**src/rtl/pool_stream_buffer.sv**
```systemverilog
// Output buffer for the max-pooling stage: FWFT FIFO with per-frame last tagging and loss/length flags.
// Optional build macro POOL_BUF_RELU_EN clamps negative words to zero as they are written.
module pool_stream_buffer #(
   parameter int WIDTH     = 32,
   parameter int DEPTH     = 16,
   parameter int FRAME_LEN = 16
) (
   input  logic                       clk,
   input  logic                       master_rst,
   input  logic                       ce,
   input  logic [WIDTH-1:0]           data_in,
   input  logic                       valid_in,
   input  logic                       end_in,
   input  logic                       m_ready,
   output logic [WIDTH-1:0]           m_data,
   output logic                       m_valid,
   output logic                       m_last,
   output logic                       frame_done,
   output logic                       overflow,
   output logic                       len_err,
   output logic [$clog2(DEPTH+1)-1:0] level
);

   localparam int PW = (DEPTH > 1) ? $clog2(DEPTH) : 1;
   localparam int LW = $clog2(DEPTH + 1);
   localparam int CW = (FRAME_LEN > 1) ? $clog2(FRAME_LEN) : 1;

   localparam logic [LW-1:0] LVL_FULL = LW'(DEPTH);
   localparam logic [CW-1:0] CNT_LAST = CW'(FRAME_LEN - 1);

   // each entry is {last_tag, word}
   logic [WIDTH:0]  r_mem [DEPTH];
   logic [PW-1:0]   r_wr_ptr;
   logic [PW-1:0]   r_rd_ptr;
   logic [LW-1:0]   r_level;
   logic [CW-1:0]   r_in_cnt;
   logic            r_frame_done;
   logic            r_overflow;
   logic            r_len_err;

   logic            w_wr;
   logic            w_empty;
   logic            w_full;
   logic            w_pop;
   logic            w_accept;
   logic            w_cnt_last;
   logic            w_tag;
   logic            w_len_bad;
   logic [WIDTH-1:0] w_word;
   logic [WIDTH:0]  w_head;

   always_comb begin
      w_wr       = ce & valid_in;
      w_empty    = (r_level == '0);
      w_full     = (r_level == LVL_FULL);
      w_pop      = ~w_empty & m_ready;
      // a full FIFO still takes a word when the head leaves in the same cycle
      w_accept   = w_wr & (~w_full | w_pop);
      w_cnt_last = (r_in_cnt == CNT_LAST);
      w_tag      = w_cnt_last | end_in;
      w_len_bad  = end_in ^ w_cnt_last;
      w_head     = r_mem[r_rd_ptr];
   end

`ifdef POOL_BUF_RELU_EN
   always_comb begin
      w_word = data_in[WIDTH-1] ? '0 : data_in;
   end
`else
   always_comb begin
      w_word = data_in;
   end
`endif

   // storage is never reset; validity comes from r_level
   always_ff @(posedge clk) begin
      if (w_accept) begin
         r_mem[r_wr_ptr] <= {w_tag, w_word};
      end
   end

   always_ff @(posedge clk) begin
      if (master_rst) begin
         r_wr_ptr     <= '0;
         r_rd_ptr     <= '0;
         r_level      <= '0;
         r_in_cnt     <= '0;
         r_frame_done <= 1'b0;
         r_overflow   <= 1'b0;
         r_len_err    <= 1'b0;
      end else begin
         if (w_accept) begin
            r_wr_ptr <= r_wr_ptr + PW'(1);
         end
         if (w_pop) begin
            r_rd_ptr <= r_rd_ptr + PW'(1);
         end
         case ({w_accept, w_pop})
            2'b10:   r_level <= r_level + LW'(1);
            2'b01:   r_level <= r_level - LW'(1);
            default: r_level <= r_level;
         endcase
         // the frame counter follows the pooler even when the word is dropped
         if (w_wr) begin
            r_in_cnt <= w_tag ? '0 : r_in_cnt + CW'(1);
            if (w_len_bad) begin
               r_len_err <= 1'b1;
            end
            if (~w_accept) begin
               r_overflow <= 1'b1;
            end
         end
         r_frame_done <= w_pop & w_head[WIDTH];
      end
   end

   always_comb begin
      m_valid    = ~w_empty;
      m_data     = m_valid ? w_head[WIDTH-1:0] : '0;
      m_last     = m_valid & w_head[WIDTH];
      frame_done = r_frame_done;
      overflow   = r_overflow;
      len_err    = r_len_err;
      level      = r_level;
   end

endmodule

```
**config.mk**
```make
export PLATFORM = asap7
export DESIGN_NAME = pool_stream_buffer
export DESIGN_NICKNAME = d
export VERILOG_FILES = /design/src/rtl/pool_stream_buffer.sv
export SDC_FILE = /design/constraint.sdc
export NUM_CORES = 1
export LEC_CHECK = 0
export BUFFER_PORTS_ARGS = -buffer_cell BUFx4_ASAP7_75t_R
export CAP_MARGIN = 10
export CORE_ASPECT_RATIO = 0.7
export CORE_MARGIN = 3
export CORE_UTILIZATION = 45
export CORNER = WC
export CTS_CLUSTER_DIAMETER = 10
export DETAILED_ROUTE_END_ITERATION = 10
export PLACE_DENSITY = 0.73
export SLEW_MARGIN = 20
export SYNTH_ARGS = -nofsm -noshare
export SYNTH_HDL_FRONTEND = slang
export SYNTH_SLANG_ARGS = --single-unit
```
**constraint.sdc**
```tcl
# times in ps, capacitances in fF
create_clock -name clk -period 1640 [get_ports clk]
set_input_delay 246 -clock clk [delete_from_list [all_inputs] [get_ports clk]]
set_output_delay 246 -clock clk [all_outputs]
set_load 2 [all_outputs]
```
==> results of run 1 <==
report_power, final:
| group | internal, mW | switching [mW] |
|---|---|---|
| Combinational | 0.174 | 0.129 |
| Sequential | 0.369 | 0.0298 |
| Clock | 0.125 | 0.110 |
| Total | 0.668 | 0.269 |
flip-flops by register name, summed over array words and instances, names as in the netlist, named ones only:
signal / flops
r_in_cnt: 4
r_rd_ptr: 4
overflow: 1
r_mem: 528
frame_done: 1
r_wr_ptr: 4
level: 5
len_err: 1
per-layer routing:
metal	GRT usage	wire [um]	up-vias
M6	0	0	0
M5	0.0124	213	4
M3	0.149	3680	1394
M7	0	0	-
M2	0.183	3080	13486
M1	-	-	9541
M4	0.0127	769	135
kinds of logic after synthesis:
family / count (synthesis) / synth area share
xor+xnor: 7 / 0.00302
simple gates: 992 / 0.235
buf+inv: 560 / 0.0927
compound gates: 850 / 0.235
flops: 552 / 0.433
fa+ha+maj: 2 / 0.00110
through the flow:
| stage | hold slack (ps) | worst slack, ps | cells |
|---|---|---|---|
| after floorplan | 95.2 | 997 | 2963 |
| after global placement | 97.3 | 680 | 3033 |
| after detailed placement | 97.0 | 672 | 3037 |
| after CTS | 91.8 | 505 | 3091 |
| after global routing | 98.3 | 468 | 3101 |
| final | 92.5 | 503 | 3101 |
cell type report:
class | instances | area, um2
well taps | 221 | 6.44
multi-input cells | 1851 | 176
repair buffers | 125 | 15.2
clock buffers | 39 | 11.8
inverters | 298 | 13.1
fillers | 3805 | 429
clock inverters | 15 | 1.76
flip-flops and latches | 552 | 161
critical path, stage by stage (launching register included):
cell and delay [ps]:
DFFHQNx3 178, BUFx5 133, BUFx3 131, NAND2x1 27
OA211x2 61, OR3x1 49, AO33x2 69, BUFx4 48
cell usage in the layout, fill, tap and decap left out, types with 5 or more instances in the layout:
cell	netlist	final
BUFx5	0	12
NOR2x1	363	363
AND2x2	14	14
BUFx16f	0	32
AND3x1	18	18
OA21x2	183	183
DFFHQNx1	552	549
AO33x2	32	32
OR3x1	135	135
OR4x1	5	5
BUFx24	0	6
OAI21x1	6	6
BUFx3	44	5
XNOR2x2	6	6
AO21x1	354	354
INVx3	0	10
BUFx10	0	5
INVx1	298	296
NAND2x1	445	445
BUFx6f	19	12
BUFx4	0	79
BUFx2	193	6
OA211x2	265	265
worst max path at each step:
stage / depth (start not counted) / endpoint / slack, ps
floorplan: 10 / level[3] / 997
global placement: 7 / m_data[20] / 680
detailed placement: 7 / m_data[20] / 672
CTS: 7 / m_data[4] / 505
global route: 7 / m_data[4] / 468
finish: 7 / m_data[4] / 503
==> impl_metrics.csv, run 1 <==
group,metric,value,unit
synth,syn-num-nets,3003,
clock_tree,cts-root-buf,"BUFx8",
synth,ys.flop_type,"DFFHQNx1",
floorplan,io_pins,80,
detailed_routing,route.detailed.drc,0,
synth,synthArstFlopShare,0,
detailed_routing,viasPerCell,7.92,
synth,synth_top_area_cell,"DFFHQNx1",
status,status,"finished, final reports clean",
synth,ys_seq_area_frac,0.433,
hold_path,whs_path_depth,2,
finish,fin_area,385,um2
timing,fin_crit,1137,ps
clock_tree,hold_buffers,0,
clock_tree,clock_sinks,552,
pwr,power_density,2450,nW/um2
placement,routabilityCongestion,0.556,
global_routing,grt_max_degree,102,
timing,fin_crit_sh,0.694,
floorplan,die_area,1210,um2
floorplan,die_height,30.0,um
synth,yosysMostFrequentCell,"DFFHQNx1",
critical_path,cp_data_arrival_time,891,ps
hold_path,min_from,"r_rd_ptr[0]",
placement,port_buffers,79,
finish,n_antenna_cell,0,
synth,synthesis.area,371,um2
timing,tns,0,ps
pwr,fin_total_pwr,0.942,mW
timing,hold_violations,0,
timing,relSlewSlack,0.179,
floorplan,die_w,40.3,um
critical_path,ff2ff_setup_slack,957,ps
clock_tree,cts_buffers,29,
detailed_routing,ant_nets,0,
synth,synth_commonest_cells,"DFFHQNx1 (552), NAND2x1 (445), NOR2x1 (363)",
detailed_routing,totalWireLength,7750,um
detailed_routing,vias,24560,
job,cap_violations,0,
hold_path,hold_class,"flop to flop",
timing,worst_pin_slew,263,ps
floorplan,coreArea,815,um2
timing,setup_viol,0,
pwr,peakVddDrop,0.952,mV
clock_tree,clk_path_buf_depth,3,
clock_tree,htree_levels,1,
critical_path,cp_max_fo,60,
timing,fmax,879,MHz
detailed_routing,dr.pass1.iters,4,
placement,hpwl,4370,um
critical_path,crit_path_start_kind,"flop",
timing,rsz0062_at_grt,"no",
synth,avgSynthCellArea,0.125,um2
detailed_routing,wl_per_cell,2.50,um
clock_tree,tritoncts,"built",
synth,synthTopCellsByArea,"DFFHQNx1 (43%), NAND2x1 (10%), NOR2x1 (8.6%), AO21x1 (8.3%), OA211x2 (8.3%)",
synth,yosys_warnings,1,
global_routing,gr-usage-all-layers,0.0740,
pwr,p_leak,4760,nW
critical_path,critPathKind,"flop to output pin",
synth,synth_cell_types,31,
clock_tree,cts-resized-gates,0,
critical_path,cp.required,1394,ps
synth,synth_seq_cells,552,
finish,fin_util,0.473,
finish,fin_nets,2897,
critical_path,r2r_start,"level[2]",
timing,fin_skew,20.0,ps
timing,report.final.slew_viol_count,0,
global_routing,first_global_vias,21767,
clock_tree,clock_latency,151,ps
finish,syn2layout_area_growth,3.76,%
synth,synth_top_area_share,0.433,
placement,dpl_cell_area,369,um2
floorplan,start_util,0.456,
finish,drive_gt1_frac,0.241,
clock_tree,post-cts-setup-buffers,0,
clock_tree,clk_pin_slew,27,ps
critical_path,rr_worst_depth,6,
floorplan,num_rows,88,
synth,synth_cells,2963,
global_routing,grt.overflow.total,0,
critical_path,end_kind,"output pin",
global_routing,grt_pass1_wl,11800,um
detailed_routing,first_iter_violations,805,
critical_path,reg2reg_to,"r_mem[11][21]",
Power figures use the tool's default switching activity.
==> inputs of run 2 (changes only) <==
==> constraint.sdc (replaced) <==
# times in ps, capacitances in fF
create_clock -name clk -period 1105 [get_ports clk]
set_input_delay 165.75 -clock clk [delete_from_list [all_inputs] [get_ports clk]]
set_output_delay 165.75 -clock clk [all_outputs]
set_load 2 [all_outputs]
==> run 2 against run 1 <==
Clock power rose by 38%. Flip-flop and latch count did not move. Non-clock buffer count did not move. Sequential power rose by 47%. Cell count barely moved. Clock skew fell by 2.1 ps. Register-to-register slack got worse by 480 ps. Sequential share of layout area rose by 0.34 points. Total power rose by 45%. Largest power group unchanged.
==> impl_metrics.csv, run 2 (synthesis gave the netlist of run 1 again) <==
group,metric,value,unit
timing,worst_pin_slew,248,ps
pwr,p_switching,0.392,mW
finish,fin_nets,2896,
clock_tree,clk_pin_slew,27,ps
finish,syn2layout_area_growth,2.93,%
critical_path,crit_path_start_kind,"flop",
clock_tree,clock_sinks,552,
pwr,peakVddDrop,1.81,mV
timing,rsz0062_at_grt,"no",
clock_tree,post-cts-setup-buffers,0,
critical_path,rr_worst_depth,6,
pwr,p_comb_frac,0.330,
finish,regMostFlops,"r_mem",
clock_tree,clk_path_buf_depth,3,
pwr,power_density,3570,nW/um2
clock_tree,cts-resized-gates,0,
pwr,power_frac_seq,0.433,
critical_path,cp_max_fo,73,
floorplan,die_area,1210,um2
placement,dp.cells,3045,
pwr,p_int,0.969,mW
clock_tree,hold_buffers,0,
critical_path,ff2ff_setup_slack,480,ps
timing,setup_viol,0,
clock_tree,tritoncts,"built",
critical_path,end_kind,"output pin",
timing,hold_violations,0,
global_routing,gr-usage-all-layers,0.0744,
timing,relSlewSlack,0.226,
detailed_routing,wl_m2,3090,um
floorplan,die_w,40.3,um
critical_path,cp_data_arrival_time,780,ps
detailed_routing,viasPerCell,7.91,
timing,report.final.slew_viol_count,0,
global_routing,first_global_vias,22048,
timing,fin_skew,17.8,ps
timing,fin_crit,945,ps
placement,port_buffers,79,
finish,drive_gt1_frac,0.240,
clock_tree,cts-root-buf,"BUFx8",
pwr,p_leak,4660,nW
critical_path,critical_path.endpoint,"m_data[3]",
floorplan,coreArea,815,um2
detailed_routing,m4WireLength,741,um
detailed_routing,totalWireLength,7750,um
detailed_routing,wl_per_cell,2.50,um
placement,place_ws,339,ps
global_routing,grt_pass1_wl,11900,um
pwr,p_sw_frac,0.287,
finish,final_cell_mix,"DFFHQNx1 (549), NAND2x1 (445), NOR2x1 (363)",
placement,routabilityCongestion,0.553,
timing,finalWorstSetupSlack,160,ps
critical_path,critPathKind,"flop to output pin",
status,status,"finished, final reports clean",
timing,fin_crit_sh,0.856,
pwr,pwr-share-clk,0.237,
finish,largest_reg_flops,528,
detailed_routing,first_iter_violations,619,
finish,fin_util,0.469,
detailed_routing,route.detailed.drc,0,
critical_path,r2r_start,"level[2]",
hold_path,hold_class,"input port to flop",
clock_tree,htree_levels,1,
placement,hpwl,4510,um
floorplan,io_pins,80,
critical_path,cp.required,939,ps
floorplan,die_height,30.0,um
job,cap_violations,0,
detailed_routing,wl_m3,3720,um
finish,stdcell_count,3099,
detailed_routing,ant_nets,0,
clock_tree,cts_buffers,28,
detailed_routing,dr.pass1.iters,4,
detailed_routing,vias,24521,
timing,tns,0,ps
finish,layout_commonest_cell,"DFFHQNx1",
finish,nFillCells,3792,
timing,fmax,1060,MHz
finish,n_antenna_cell,0,
global_routing,grt.overflow.total,0,
floorplan,start_util,0.456,
critical_path,reg2reg_to,"r_mem[14][23]",
floorplan,num_rows,88,
clock_tree,clock_latency,146,ps
global_routing,grt_max_degree,129,
-- run 2: cell count changes in the layout (fill, tap and decap cells not counted), moves of 2 or more --
| cell | change |
|---|---|
| BUFx12f | +2 |
| BUFx16f | -4 |
| BUFx2 | +19 |
| BUFx24 | -5 |
| BUFx3 | -2 |
| BUFx4f | +2 |
| BUFx5 | -3 |
| CKINVDCx5p33 | -2 |
| INVx3 | -6 |
| INVx5 | -2 |
-- run 2: layer usage --
| metal | global-route usage | vias to the layer above | share of wire |
|---|---|---|---|
| M1 | - | 9539 | - |
| M2 | 0.182 | 13573 | 0.40 |
| M3 | 0.151 | 1287 | 0.48 |
| M4 | 0.0137 | 120 | 0.096 |
| M5 | 0.0118 | 2 | 0.026 |
| M6 | 0 | 0 | 0 |
| M7 | 0 | - | 0 |
-- run 2: cell type report --
cell class,instances,area [um2],area share
Multi-Input combinational cell,1851,176,0.460
Tap cell,221,6.44,0.0169
Sequential cell,552,161,0.421
Clock buffer,48,11.4,0.0298
Clock inverter,4,0.569,0.00149
Timing Repair Buffer,125,13.7,0.0358
Inverter,298,13.1,0.0343
-- run 2: how the worst min path moves through the flow --
stage / cells past startpoint / to / start / slack (ps)
after detailed placement: 2 / r_mem[2][24] / r_mem[2][24] / 97
after CTS: 2 / r_in_cnt[2] / master_rst / 36
after floorplan: 2 / r_mem[2][10] / r_mem[2][10] / 95
after global routing: 2 / r_in_cnt[2] / master_rst / 35
after global placement: 2 / r_mem[15][14] / r_mem[15][14] / 97
final: 2 / r_in_cnt[2] / master_rst / 45
-- run 2: critical path, stage by stage (launching register included) --
cell and delay, ps:
DFFHQNx3 186, BUFx5 121, OA211x2 91, OR3x1 49, AO33x2 69, BUFx4 47
-- run 2: metrics by stage --
step | hold slack (ps) | power [mW] | area [um2]
after floorplan | 95.2 | 0.969 | 371
after global placement | 97.2 | 1.05 | 369
after detailed placement | 97.2 | 1.06 | 370
after CTS | 35.6 | 1.37 | 382
after global routing | 35.4 | 1.41 | 382
final | 45.2 | 1.37 | 382
-- run 2: power by group through the flow --
| stage | clock (mW) | sequential, mW | combinational [mW] |
|---|---|---|---|
| final | 0.324 | 0.591 | 0.451 |
| after global placement | 0 | 0.606 | 0.448 |
| after detailed placement | 0 | 0.607 | 0.450 |
| after CTS | 0.326 | 0.591 | 0.453 |
| after floorplan | 0 | 0.598 | 0.370 |
| after global routing | 0.340 | 0.594 | 0.474 |
==> inputs of run 3 (changes only) <==
--- a/config.mk
+++ b/config.mk
@@ -7,13 +7,15 @@
 export LEC_CHECK = 0
 export BUFFER_PORTS_ARGS = -buffer_cell BUFx4_ASAP7_75t_R
 export CAP_MARGIN = 10
+export CELL_PAD_IN_SITES_DETAIL_PLACEMENT = 0
+export CELL_PAD_IN_SITES_GLOBAL_PLACEMENT = 1
 export CORE_ASPECT_RATIO = 0.7
 export CORE_MARGIN = 3
 export CORE_UTILIZATION = 45
 export CORNER = WC
 export CTS_CLUSTER_DIAMETER = 10
 export DETAILED_ROUTE_END_ITERATION = 10
-export PLACE_DENSITY = 0.73
+export PLACE_DENSITY = 0.85
 export SLEW_MARGIN = 20
 export SYNTH_ARGS = -nofsm -noshare
 export SYNTH_HDL_FRONTEND = slang
==> run 3 against run 2 <==
Sequential power is essentially flat. Cell count is the same. Register-to-register slack lost 25 ps. Worst setup slack lost 54 ps. Sequential share of layout area shrank 0.20 points. Critical endpoint is now m_data[2]. Largest power group unchanged.
==> impl_metrics.csv, run 3 (synthesis gave the netlist of run 1 again) <==
group,metric,value,unit
status,status,"finished, final reports clean",
finish,n_antenna_cell,0,
pwr,power_density,3650,nW/um2
clock_tree,tritoncts,"built",
timing,fin_crit_sh,0.905,
finish,final_cell_mix,"DFFHQNx1 (549), NAND2x1 (445), NOR2x1 (363)",
floorplan,die_height,30.0,um
global_routing,grt.busiest_layer,"M2",
detailed_routing,vias,24507,
timing,relSlewSlack,0.146,
critical_path,critPathKind,"flop to output pin",
hold_path,min_from,"master_rst",
timing,fmax,1000,MHz
floorplan,die_area,1210,um2
clock_tree,clock_latency,146,ps
clock_tree,htree_levels,1,
pwr,fin_total_pwr,1.40,mW
detailed_routing,first_iter_violations,719,
detailed_routing,totalWireLength,7820,um
global_routing,grt_pass1_wl,11900,um
pwr,power_frac_seq,0.423,
critical_path,r2r_start,"level[2]",
timing,fin_crit,1000,ps
global_routing,grt.m3_usage,0.155,
detailed_routing,wl_per_cell,2.52,um
timing,finalWorstSetupSlack,105,ps
pwr,p_int,1.00,mW
clock_tree,clk_pin_slew,25,ps
floorplan,coreArea,815,um2
clock_tree,cts-resized-gates,0,
floorplan,start_util,0.456,
critical_path,end_kind,"output pin",
clock_tree,cts-root-buf,"BUFx8",
timing,tns,0,ps
pwr,p_sw_frac,0.282,
global_routing,first_global_vias,21888,
clock_tree,clock_sinks,552,
hold_path,hold_class,"input port to flop",
timing,report.final.slew_viol_count,0,
pwr,p_leak,4720,nW
detailed_routing,viasPerCell,7.91,
global_routing,grt_max_degree,105,
global_routing,grt.overflow.total,0,
clock_tree,cts_buffers,29,
timing,holdWs,48.8,ps
finish,layout_commonest_cell,"DFFHQNx1",
pwr,p_comb_frac,0.323,
clock_tree,clk_path_buf_depth,3,
placement,routabilityCongestion,0.560,
global_routing,gr-usage-all-layers,0.0747,
placement,dp.cells,3046,
placement,place_ws,276,ps
timing,fin_skew,17.5,ps
placement,port_buffers,79,
critical_path,crit_path_start_kind,"flop",
detailed_routing,route.detailed.drc,0,
detailed_routing,ant_nets,0,
pwr,pwr-share-clk,0.254,
global_routing,use_m4,0.0137,
timing,setup_viol,0,
finish,stdcell_count,3099,
floorplan,io_pins,80,
global_routing,use_m2,0.180,
clock_tree,hold_buffers,0,
critical_path,cp.required,939,ps
pwr,peakVddDrop,1.27,mV
finish,largest_reg_flops,528,
timing,hold_violations,0,
finish,fin_nets,2898,
timing,worst_pin_slew,273,ps
pwr,p_switching,0.396,mW
critical_path,cp_data_arrival_time,834,ps
placement,hpwl,4480,um
job,cap_violations,0,
critical_path,cp_max_fo,43,
finish,syn2layout_area_growth,3.43,%
floorplan,num_rows,88,
detailed_routing,dr.pass1.iters,4,
timing,rsz0062_at_grt,"no",
floorplan,die_w,40.3,um
finish,drive_gt1_frac,0.240,
clock_tree,post-cts-setup-buffers,0,
finish,regMostFlops,"r_mem",
## run 3: final cells by class
class | instances | area, um2
repair buffers | 126 | 14.0
clock inverters | 5 | 0.700
inverters | 298 | 13.1
fillers | 3804 | 431
flip-flops and latches | 552 | 161
multi-input cells | 1851 | 176
clock buffers | 46 | 12.8
well taps | 221 | 6.44
## run 3: through the flow
step / area (um2) / utilization
2_1_floorplan: 371 / -
3_3_place_gp: 369 / 0.453
3_5_place_dp: 370 / 0.454
4_1_cts: 383 / 0.471
5_1_grt: 384 / 0.471
6_report: 384 / 0.471
## run 3: power by group through the flow
stage | registers [mW] | logic [mW] | clock network [mW]
5_1_grt | 0.595 | 0.477 | 0.371
6_report | 0.593 | 0.453 | 0.355
3_5_place_dp | 0.608 | 0.454 | 0
3_3_place_gp | 0.607 | 0.447 | 0
4_1_cts | 0.593 | 0.456 | 0.358
2_1_floorplan | 0.598 | 0.370 | 0
## run 3: worst max-delay path: stages (launching register included)
cell      delay, ps
DFFHQNx3        166
INVx4            75
BUFx12f          55
BUFx16f          40
BUFx3            73
OA211x2          88
OR3x1            47
AO33x2           71
BUFx4            47
## run 3: metal layers
layer / wire length (um) / vias up
M7: 0 / -
M6: 0 / 0
M5: 210 / 0
M4: 748 / 148
M3: 3750 / 1283
M2: 3110 / 13536
M1: - / 9540
## run 3: worst paths after layout
| check | to | slack (ps) | cells past startpoint |
|---|---|---|---|
| setup / recovery | m_data[2] | 105 | 8 |
| hold / removal | r_in_cnt[2] | 49 | 2 |
| setup reg to reg | r_mem[5][3] | 455 | 7 |
| hold reg to reg | r_mem[15][11] | 98 | 2 |
